$ cat src/rtl/ex_operand_stage_pkg.sv
// Shared constants for the decode-to-execute operand stage: width defaults,
// the hard-wired zero register index and the ALU funct codes.
package ex_operand_stage_pkg;

    localparam int DATA_W_DEF = 32;
    localparam int REG_AW_DEF = 5;
    localparam int IMM_W_DEF  = 16;

    localparam logic [4:0] REG_ZERO = 5'd0;

    localparam logic [3:0] ALU_ADD  = 4'd0;
    localparam logic [3:0] ALU_ADDU = 4'd1;
    localparam logic [3:0] ALU_SUB  = 4'd2;
    localparam logic [3:0] ALU_SUBU = 4'd3;
    localparam logic [3:0] ALU_AND  = 4'd4;
    localparam logic [3:0] ALU_OR   = 4'd5;
    localparam logic [3:0] ALU_XOR  = 4'd6;
    localparam logic [3:0] ALU_NOR  = 4'd7;
    localparam logic [3:0] ALU_SLT  = 4'd8;
    localparam logic [3:0] ALU_SLTU = 4'd9;
    localparam logic [3:0] ALU_SLL  = 4'd10;
    localparam logic [3:0] ALU_SRL  = 4'd11;
    localparam logic [3:0] ALU_SRA  = 4'd12;
    localparam logic [3:0] ALU_LUI  = 4'd13;

endpackage

$ cat src/rtl/ex_operand_stage_if.sv
// Decode-side, result-bus and ALU-side signals of the operand stage.
// The stage itself connects through the slave modport.
interface ex_operand_stage_if
    import ex_operand_stage_pkg::*;
#(
    parameter int DATA_W = DATA_W_DEF,
    parameter int REG_AW = REG_AW_DEF,
    parameter int IMM_W  = IMM_W_DEF
);
    logic              flush;
    logic              in_valid;
    logic              in_ready;
    logic [REG_AW-1:0] in_rs_idx;
    logic [REG_AW-1:0] in_rt_idx;
    logic [DATA_W-1:0] in_rs_data;
    logic [DATA_W-1:0] in_rt_data;
    logic [IMM_W-1:0]  in_imm;
    logic              in_imm_sext;
    logic              in_alu_src_imm;
    logic [4:0]        in_shamt;
    logic              in_shamt_reg;
    logic [3:0]        in_funct;
    logic              exm_wen;
    logic [REG_AW-1:0] exm_rd;
    logic [DATA_W-1:0] exm_data;
    logic              wb_wen;
    logic [REG_AW-1:0] wb_rd;
    logic [DATA_W-1:0] wb_data;
    logic              out_valid;
    logic              out_ready;
    logic [DATA_W-1:0] operand1;
    logic [DATA_W-1:0] operand2;
    logic [4:0]        shamt;
    logic [3:0]        funct;

    modport slave (
        input  flush, in_valid, in_rs_idx, in_rt_idx, in_rs_data, in_rt_data,
               in_imm, in_imm_sext, in_alu_src_imm, in_shamt, in_shamt_reg, in_funct,
               exm_wen, exm_rd, exm_data, wb_wen, wb_rd, wb_data, out_ready,
        output in_ready, out_valid, operand1, operand2, shamt, funct
    );

    modport master (
        output flush, in_valid, in_rs_idx, in_rt_idx, in_rs_data, in_rt_data,
               in_imm, in_imm_sext, in_alu_src_imm, in_shamt, in_shamt_reg, in_funct,
               exm_wen, exm_rd, exm_data, wb_wen, wb_rd, wb_data, out_ready,
        input  in_ready, out_valid, operand1, operand2, shamt, funct
    );

endinterface

$ cat src/rtl/ex_operand_stage_fwd_select.sv
// Forwarding mux for one source register: EX/MEM beats MEM/WB beats the
// supplied fallback data; the zero register is never forwarded.
module ex_operand_stage_fwd_select
    import ex_operand_stage_pkg::*;
#(
    parameter int DATA_W = DATA_W_DEF,
    parameter int REG_AW = REG_AW_DEF
) (
    input  logic [REG_AW-1:0] idx,
    input  logic [DATA_W-1:0] rf_data,
    input  logic              exm_wen,
    input  logic [REG_AW-1:0] exm_rd,
    input  logic [DATA_W-1:0] exm_data,
    input  logic              wb_wen,
    input  logic [REG_AW-1:0] wb_rd,
    input  logic [DATA_W-1:0] wb_data,
    output logic [DATA_W-1:0] sel_data
);

    always_comb begin
        sel_data = rf_data;
        if (idx != REG_AW'(REG_ZERO)) begin
            if (exm_wen && (exm_rd == idx)) begin
                sel_data = exm_data;
            end else if (wb_wen && (wb_rd == idx)) begin
                sel_data = wb_data;
            end
        end
    end

endmodule

$ cat src/rtl/ex_operand_stage.sv
// Decode-to-execute operand register in front of the ALU. Forwarding and the
// stall-time snoop of held operands are enabled by EX_OPERAND_FORWARD_EN.
module ex_operand_stage
    import ex_operand_stage_pkg::*;
#(
    parameter int DATA_W = DATA_W_DEF,
    parameter int REG_AW = REG_AW_DEF,
    parameter int IMM_W  = IMM_W_DEF
) (
    input logic                clk,
    input logic                rstn,
    ex_operand_stage_if.slave  bus
);

    logic              out_valid_reg;
    logic [DATA_W-1:0] operand1_reg;
    logic [DATA_W-1:0] operand2_reg;
    logic [4:0]        shamt_reg;
    logic [3:0]        funct_reg;
    logic [REG_AW-1:0] rs_idx_reg;
    logic [REG_AW-1:0] rt_idx_reg;
    logic              alu_src_imm_reg;
    logic              shamt_sel_reg;

    logic              accept;
    logic              hold;
    logic              exm_wen_eff;
    logic              wb_wen_eff;
    logic [DATA_W-1:0] imm_ext;
    logic [DATA_W-1:0] cap_op2;
    logic [4:0]        cap_shamt;

    logic [REG_AW-1:0] cap_idx [2];
    logic [DATA_W-1:0] cap_rf  [2];
    logic [DATA_W-1:0] cap_sel [2];

    assign bus.in_ready = ~out_valid_reg | bus.out_ready;
    assign accept       = bus.in_valid & bus.in_ready;
    assign hold         = out_valid_reg & ~bus.out_ready;

`ifdef EX_OPERAND_FORWARD_EN
    assign exm_wen_eff = bus.exm_wen;
    assign wb_wen_eff  = bus.wb_wen;
`else
    // Without forwarding the result buses are gated off so the selectors
    // always pass the register-file data through.
    assign exm_wen_eff = 1'b0;
    assign wb_wen_eff  = 1'b0;
    logic unused_fwd;
    assign unused_fwd = &{1'b0, bus.exm_wen, bus.wb_wen, rs_idx_reg, rt_idx_reg,
                          alu_src_imm_reg, shamt_sel_reg};
`endif

    assign cap_idx[0] = bus.in_rs_idx;
    assign cap_idx[1] = bus.in_rt_idx;
    assign cap_rf[0]  = bus.in_rs_data;
    assign cap_rf[1]  = bus.in_rt_data;

    for (genvar gi = 0; gi < 2; gi++) begin : g_cap
        ex_operand_stage_fwd_select #(
            .DATA_W (DATA_W),
            .REG_AW (REG_AW)
        ) u_fwd_select (
            .idx      (cap_idx[gi]),
            .rf_data  (cap_rf[gi]),
            .exm_wen  (exm_wen_eff),
            .exm_rd   (bus.exm_rd),
            .exm_data (bus.exm_data),
            .wb_wen   (wb_wen_eff),
            .wb_rd    (bus.wb_rd),
            .wb_data  (bus.wb_data),
            .sel_data (cap_sel[gi])
        );
    end

    assign imm_ext   = bus.in_imm_sext ? {{(DATA_W-IMM_W){bus.in_imm[IMM_W-1]}}, bus.in_imm}
                                       : {{(DATA_W-IMM_W){1'b0}}, bus.in_imm};
    assign cap_op2   = bus.in_alu_src_imm ? imm_ext : cap_sel[1];
    assign cap_shamt = bus.in_shamt_reg ? cap_sel[0][4:0] : bus.in_shamt;

`ifdef EX_OPERAND_FORWARD_EN
    // Snoop selectors fall back to the held operand, so no match means no change.
    logic [REG_AW-1:0] snp_idx [2];
    logic [DATA_W-1:0] snp_rf  [2];
    logic [DATA_W-1:0] snp_sel [2];

    assign snp_idx[0] = rs_idx_reg;
    assign snp_idx[1] = rt_idx_reg;
    assign snp_rf[0]  = operand1_reg;
    assign snp_rf[1]  = operand2_reg;

    for (genvar gi = 0; gi < 2; gi++) begin : g_snp
        ex_operand_stage_fwd_select #(
            .DATA_W (DATA_W),
            .REG_AW (REG_AW)
        ) u_fwd_select (
            .idx      (snp_idx[gi]),
            .rf_data  (snp_rf[gi]),
            .exm_wen  (bus.exm_wen),
            .exm_rd   (bus.exm_rd),
            .exm_data (bus.exm_data),
            .wb_wen   (bus.wb_wen),
            .wb_rd    (bus.wb_rd),
            .wb_data  (bus.wb_data),
            .sel_data (snp_sel[gi])
        );
    end
`endif

    always_ff @(posedge clk) begin
        if (!rstn) begin
            out_valid_reg   <= 1'b0;
            operand1_reg    <= '0;
            operand2_reg    <= '0;
            shamt_reg       <= '0;
            funct_reg       <= 4'd0;
            rs_idx_reg      <= '0;
            rt_idx_reg      <= '0;
            alu_src_imm_reg <= 1'b0;
            shamt_sel_reg   <= 1'b0;
        end else if (bus.flush) begin
            out_valid_reg <= 1'b0;
        end else if (accept) begin
            out_valid_reg   <= 1'b1;
            operand1_reg    <= cap_sel[0];
            operand2_reg    <= cap_op2;
            shamt_reg       <= cap_shamt;
            funct_reg       <= bus.in_funct;
            rs_idx_reg      <= bus.in_rs_idx;
            rt_idx_reg      <= bus.in_rt_idx;
            alu_src_imm_reg <= bus.in_alu_src_imm;
            shamt_sel_reg   <= bus.in_shamt_reg;
        end else if (hold) begin
`ifdef EX_OPERAND_FORWARD_EN
            operand1_reg <= snp_sel[0];
            if (shamt_sel_reg) begin
                shamt_reg <= snp_sel[0][4:0];
            end
            if (!alu_src_imm_reg) begin
                operand2_reg <= snp_sel[1];
            end
`endif
        end else begin
            out_valid_reg <= 1'b0;
        end
    end

    assign bus.out_valid = out_valid_reg;
    assign bus.operand1  = operand1_reg;
    assign bus.operand2  = operand2_reg;
    assign bus.shamt     = shamt_reg;
    assign bus.funct     = funct_reg;

endmodule

$ cat src/flat_wrapper.sv
// flat-port wrapper written by rule: the top's interface ports become plain ports
module ex_operand_stage_flat import ex_operand_stage_pkg::*;
#(
    parameter int DATA_W = DATA_W_DEF,
    parameter int REG_AW = REG_AW_DEF,
    parameter int IMM_W  = IMM_W_DEF
)
  (clk, rstn, bus_flush, bus_in_valid, bus_in_rs_idx, bus_in_rt_idx, bus_in_rs_data, bus_in_rt_data, bus_in_imm, bus_in_imm_sext, bus_in_alu_src_imm, bus_in_shamt, bus_in_shamt_reg, bus_in_funct, bus_exm_wen, bus_exm_rd, bus_exm_data, bus_wb_wen, bus_wb_rd, bus_wb_data, bus_out_ready, bus_in_ready, bus_out_valid, bus_operand1, bus_operand2, bus_shamt, bus_funct);
  ex_operand_stage_if #(.DATA_W(DATA_W), .REG_AW(REG_AW), .IMM_W(IMM_W)) bus_i ();
  input logic clk;
  input logic rstn;
  input wire logic [$bits(bus_i.flush)-1:0] bus_flush;
  input wire logic [$bits(bus_i.in_valid)-1:0] bus_in_valid;
  input wire logic [$bits(bus_i.in_rs_idx)-1:0] bus_in_rs_idx;
  input wire logic [$bits(bus_i.in_rt_idx)-1:0] bus_in_rt_idx;
  input wire logic [$bits(bus_i.in_rs_data)-1:0] bus_in_rs_data;
  input wire logic [$bits(bus_i.in_rt_data)-1:0] bus_in_rt_data;
  input wire logic [$bits(bus_i.in_imm)-1:0] bus_in_imm;
  input wire logic [$bits(bus_i.in_imm_sext)-1:0] bus_in_imm_sext;
  input wire logic [$bits(bus_i.in_alu_src_imm)-1:0] bus_in_alu_src_imm;
  input wire logic [$bits(bus_i.in_shamt)-1:0] bus_in_shamt;
  input wire logic [$bits(bus_i.in_shamt_reg)-1:0] bus_in_shamt_reg;
  input wire logic [$bits(bus_i.in_funct)-1:0] bus_in_funct;
  input wire logic [$bits(bus_i.exm_wen)-1:0] bus_exm_wen;
  input wire logic [$bits(bus_i.exm_rd)-1:0] bus_exm_rd;
  input wire logic [$bits(bus_i.exm_data)-1:0] bus_exm_data;
  input wire logic [$bits(bus_i.wb_wen)-1:0] bus_wb_wen;
  input wire logic [$bits(bus_i.wb_rd)-1:0] bus_wb_rd;
  input wire logic [$bits(bus_i.wb_data)-1:0] bus_wb_data;
  input wire logic [$bits(bus_i.out_ready)-1:0] bus_out_ready;
  output wire logic [$bits(bus_i.in_ready)-1:0] bus_in_ready;
  output wire logic [$bits(bus_i.out_valid)-1:0] bus_out_valid;
  output wire logic [$bits(bus_i.operand1)-1:0] bus_operand1;
  output wire logic [$bits(bus_i.operand2)-1:0] bus_operand2;
  output wire logic [$bits(bus_i.shamt)-1:0] bus_shamt;
  output wire logic [$bits(bus_i.funct)-1:0] bus_funct;
  assign bus_i.flush = bus_flush;
  assign bus_i.in_valid = bus_in_valid;
  assign bus_i.in_rs_idx = bus_in_rs_idx;
  assign bus_i.in_rt_idx = bus_in_rt_idx;
  assign bus_i.in_rs_data = bus_in_rs_data;
  assign bus_i.in_rt_data = bus_in_rt_data;
  assign bus_i.in_imm = bus_in_imm;
  assign bus_i.in_imm_sext = bus_in_imm_sext;
  assign bus_i.in_alu_src_imm = bus_in_alu_src_imm;
  assign bus_i.in_shamt = bus_in_shamt;
  assign bus_i.in_shamt_reg = bus_in_shamt_reg;
  assign bus_i.in_funct = bus_in_funct;
  assign bus_i.exm_wen = bus_exm_wen;
  assign bus_i.exm_rd = bus_exm_rd;
  assign bus_i.exm_data = bus_exm_data;
  assign bus_i.wb_wen = bus_wb_wen;
  assign bus_i.wb_rd = bus_wb_rd;
  assign bus_i.wb_data = bus_wb_data;
  assign bus_i.out_ready = bus_out_ready;
  assign bus_in_ready = bus_i.in_ready;
  assign bus_out_valid = bus_i.out_valid;
  assign bus_operand1 = bus_i.operand1;
  assign bus_operand2 = bus_i.operand2;
  assign bus_shamt = bus_i.shamt;
  assign bus_funct = bus_i.funct;
  ex_operand_stage #(.DATA_W(DATA_W), .REG_AW(REG_AW), .IMM_W(IMM_W)) u_core (.clk(clk), .rstn(rstn), .bus(bus_i));
endmodule
$ cat config.mk
export PLATFORM = ihp-sg13g2
export DESIGN_NAME = ex_operand_stage_flat
export DESIGN_NICKNAME = d
export VERILOG_FILES = /design/src/rtl/ex_operand_stage_pkg.sv /design/src/rtl/ex_operand_stage_if.sv /design/src/rtl/ex_operand_stage_fwd_select.sv /design/src/rtl/ex_operand_stage.sv /design/src/flat_wrapper.sv
export SDC_FILE = /design/constraint.sdc
export NUM_CORES = 1
export LEC_CHECK = 0
export BUFFER_PORTS_ARGS = -buffer_cell sg13g2_buf_4
export CAP_MARGIN = 0
export CORE_UTILIZATION = 45
export DETAILED_ROUTE_END_ITERATION = 16
export PLACE_DENSITY = 0.85
export RECOVER_POWER = 25
export SLEW_MARGIN = 20
export SYNTH_ARGS = -nofsm -noshare
export SYNTH_HDL_FRONTEND = slang
export SYNTH_SLANG_ARGS = --single-unit
$ cat constraint.sdc
create_clock -name clk -period 0.9 [get_ports clk]
set_input_delay 0.09 -clock clk [delete_from_list [all_inputs] [get_ports clk]]
set_output_delay 0.09 -clock clk [all_outputs]
set_load 0.01 [all_outputs]
# After elaboration in Yosys (flattened, before gate mapping)
# Index checks and enable logic that the tools add are counted.
# Widths: inputs -> output; s select.
# op_classes
n_eq_ne	1
muxes	5
bitwise	7
reduce_logical	2
# op_table
cell	count
$mux 32	2
$mux 5	1
$not 1->1	4
$and 1x1->1	2
$mux 1	2
$ne 2x1->1 const B	1
$reduce_and 2->1	1
$reduce_or 2->1	1
$or 1x1->1	1
# word_totals
register_bits	74
output_inout_bits	75
elab_cells	20

# Depth between registers and ports, before layout
# depth
ltp_word	4
ltp_mapped	7
depth_no_buf	4

# Modules after synthesis
# Synthesis repeated with hierarchy kept, for this count alone.
# hier_totals
cells_unflattened	544
hier_area_um2	9716.0
# by_module_without_submodules
mod	instances	cells_each	area_per_inst_um2	seq_area_each_um2
ex_operand_stage	1	366	6533.7	3625.2
ex_operand_stage_fwd_select	2	89	1591.2	0.0

# Worst setup path before layout
# Ideal clock, no wire load.
# synth_path
path_type	register -> register
start	register u_core.out_valid_reg (netlist: u_core.bus.out_valid)
end	register u_core.operand1_reg[10] (netlist: u_core.bus.operand1[10])
arrival_ns	0.726
required_time_ns	0.774
slack_ns	0.048
path_stages_with_launch	6
path_buffers	2
synth_period_minus_slack_ns	0.852
path_cell_list	dfrbpq_1 nor2b_1 buf_4 buf_1 o21ai_1 a21oi_1
# synth_via
elab_chain_cells	4
# synth_rtl
element	line	source
start, declared	ex_operand_stage.sv:15	logic out_valid_reg;
start signal, assigned	ex_operand_stage.sv:112	out_valid_reg <= 1'b0;
start signal, assigned	ex_operand_stage.sv:122	out_valid_reg <= 1'b0;
start signal, assigned	ex_operand_stage.sv:124	out_valid_reg <= 1'b1;
$not 1->1	ex_operand_stage.sv:37	assign bus.in_ready = ~out_valid_reg | bus.out_ready;
$or 1x1->1	ex_operand_stage.sv:37	
$and 1x1->1	ex_operand_stage.sv:38	assign accept = bus.in_valid & bus.in_ready;
$reduce_and 2->1 (no source line)	-	
end signal, assigned	ex_operand_stage.sv:125	operand1_reg <= cap_sel[0];
end, declared	ex_operand_stage.sv:16	logic [DATA_W-1:0] operand1_reg;
# No other way between the ends.
# A chain may end at the register's enable or synchronous reset.

# Worst setup path after layout
# layout_path
start	register u_core.out_valid_reg (netlist: u_core.bus.out_valid)
end	register u_core.operand1_reg[18] (netlist: u_core.bus.operand1[18])
# Same word-level chain as after synthesis.

==> impl_metrics.ini <==
[die]
pin_count = 258
die_h_um = 156
std_cell_rows = 31
die_width_um = 156
initial_utilization_pct = 46.5
die-area_um2 = 24300
tapCellCount = 0
core_region_area_um2 = 14100

[power]
power.static_leakage_nw = 289
power_density_nw_per_um2 = 705
peakVddDrop_mv = 23.6

[place]
buffer_ports.inserted = 171
gp_congestion = 0.568
preCtsSetupSlack_ns = -0.303
hpwl_um = 14300
total_placed_instance_area_um2 = 10100

[grt]
grt_overflow = 0
globalRouteTotalUtil_pct = 11.3
initial_antenna_violation_count = 0
grt_pass1_vias = 4158
wire_length_of_the_first_global_routing_pass_um = 30500
grt_start_max_net_pins = 17

[finish]
layout_common_cells = 162 x buf_4, 74 x dfrbpq_1, 74 x tiehi, 54 x dlygate4sd3_1, 53 x a21oi_1
fin_nets = 910
final_common_cell = buf_4
utilization_after_layout_pct = 82.7
insertedDiodeCount = 0
final_instance_area_um2 = 11700
syn_to_final_growth_pct = 77.9
post_route_cells_drive_above_1_share_pct = 31.3

[clock_tree]
root_buffer_selected_by_cts = buf_4
cts_tree = done
clkSinkCount = 74
worst_setup_hold_path_clk_slew_ns = 0.03
clock_path_buffers = 2
cts_htree_levels = 4
numCtsBuffers = 17
clock_latency_of_the_later_clocked_register_in_the_worst_skew_pair_ns = 0.33

[detailed_routing]
detail_route.first_pass.iterations = 4
dr.max_layer_used = Metal4
vias = 3987
drt_first_iter_violations = 288
post_drt_wl_per_cell_um = 28.0
wl_metal4_um = 742
ant_nets = 0
route.detailed.drc = 0
post_drt_via_cell_ratio = 5.45
wl_um = 20500
routedLengthmetal2_um = 11700
wl_metal3_um = 8060

[min_path]
holdPathStages = 4
min_path_type = in -> reg

[worst_setup_path]
rr_worst_depth = 9
required_ns = 1.09
critPathKind = reg -> reg
worst_setup_path_endpoint = u_core.bus.operand1[18]
reg2reg_slack_ns = -0.17
setup.worst_path.end_class = flip-flop
worst_setup_path_start_kind = flip-flop
total_stage_count_of_the_critical_path = 9
crit_path_start = u_core.bus.out_valid
critical-path-slowest-cell = dfrbpq_1
reg2reg_to = u_core.bus.operand1[18]
critical_path_buffer_and_inverter_count = 6
crit_family = buffers and inverters
crit-reg2reg-launch = u_core.bus.out_valid
critical_path.max_fanout = 8
worst_path_largest_cell_delay_ns = 0.18
worstPathArrival_ns = 1.26
crit_chain = nor2b_2 > buf_8 > inv_8 > buf_16 > buf_1 > buf_16 > buf_8 > nand3_1 > a21oi_1

[sta]
setup_repair_after_global_routing_missed_its_margin = true
final.setup.tns_ns = -5.36
final_worst_path_cycle_share_pct = 119
timing.max_slew.rel_slack_pct = 91.8
max_slew.worst_pin.slew_ns = 0.206
finalCriticalPeriod_ns = 1.07
pins_over_their_fanout_limit = 1
layout_setup_ws_ns = -0.167
number_of_setup_violations_in_the_final_report = 68
worst_clock_skew_ns = 0.00243
slew_viol_final = 0
fmaxAchievable_ghz = 0.938
report.final.hold_viol_count = 0

[yosys]
post_synthesis_sequential_element_count = 74
proportion_of_netlist_area_held_by_the_largest_area_contributor_pct = 55.2
synth_area_leaders = dfrbpq_1 55%, a21oi_1 7.9%, nor3_1 5.9%
synth_top_cell_by_area = dfrbpq_1
yosys.cell_types.count = 21
postSynthAreaPerCell_um2 = 18.0
sequential_fraction_of_the_synthesis_area_pct = 55.2
syn-instance-count = 365
post_synth_instance_area_um2 = 6560
yosys_warnings = 1

[job]
drv.max_cap_violation_count = 0

[run_status]
run_status = complete, but fails checks
violations_in_the_final_reports = max-fanout violations, negative setup slack
## Yosys cell counts, drive strengths merged
cell type   n
dfrbpq     74
a21oi      57
nor3       44
buf        40
nand3      36
o21ai      36
mux2       21
inv        18
nand2b     17
a221oi     16
nor2b       2
and3        1
nand2       1
nor2        1
tiehi       1
## final cells by class
| cell class | instances | area, µm² |
|---|---|---|
| clock inverters | 6 | 32.7 |
| fillers | 474 | 2440 |
| flip-flops and latches | 74 | 3630 |
| clock buffers | 17 | 392 |
| inverters | 18 | 111 |
| tie cells | 74 | 537 |
| multi-input cells | 232 | 2440 |
| repair buffers | 310 | 4540 |
## worst register-to-register path, delay by kind of cell, from the launching register on
kind	cells	stage delay, ns
AO/OA/AOI/OAI	1	0.10
buffers and inverters	6	0.47
flip-flops	1	0.18
AND/OR/NAND/NOR	2	0.18
## routing by layer
metal   track usage (%)  vias up
Metal1                -     2022
Metal2             30.9     1842
Metal3             15.9      123
Metal4            0.244        0
Metal5                0        -
## worst min path at each step
stage | slack [ns] | startpoint | to
after floorplan | 0.15 | bus_flush | u_core.bus.out_valid
after global placement | 0.24 | bus_flush | u_core.bus.out_valid
after detailed placement | 0.24 | bus_flush | u_core.bus.out_valid
after CTS | 0.04 | rstn | u_core.bus.operand2[25]
after global routing | 0.04 | rstn | u_core.bus.operand2[27]
final | 0.05 | rstn | u_core.bus.operand2[25]
## stage by stage
stage,hold slack (ns),std cells,total power [W]
3_5_place_dp,0.245,644,0.00580
5_1_grt,0.0358,731,0.00852
6_report,0.0534,731,0.00823
3_3_place_gp,0.237,643,0.00577
4_1_cts,0.0377,726,0.00824
2_1_floorplan,0.149,438,0.00516
## where the power goes
group | internal, W | switching, W
Sequential | 0.00467 | 0.0000670
Combinational | 0.000740 | 0.000488
Clock | 0.00136 | 0.000909
Total | 0.00676 | 0.00146
## logic make-up after synthesis
logic type | after synthesis | synth area share, %
flip-flops | 74 | 55.2
buffers and inverters | 58 | 8.13
multiplexers | 21 | 5.81
AND/OR/NAND/NOR | 102 | 14.3
other | 1 | 0.111
AO/OA/AOI/OAI | 109 | 16.4
## repair_timing
| item | CTS | global route |
|---|---|---|
| gates resized for setup | 15 | 28 |
| endpoints found under the setup margin | 62 | 74 |
| hold endpoints to repair | 53 | 0 |
| hold buffers | 54 | 0 |
| pin swaps | 2 | 20 |
| setup buffers | 5 | 6 |
(Power assumes the default switching activity.)
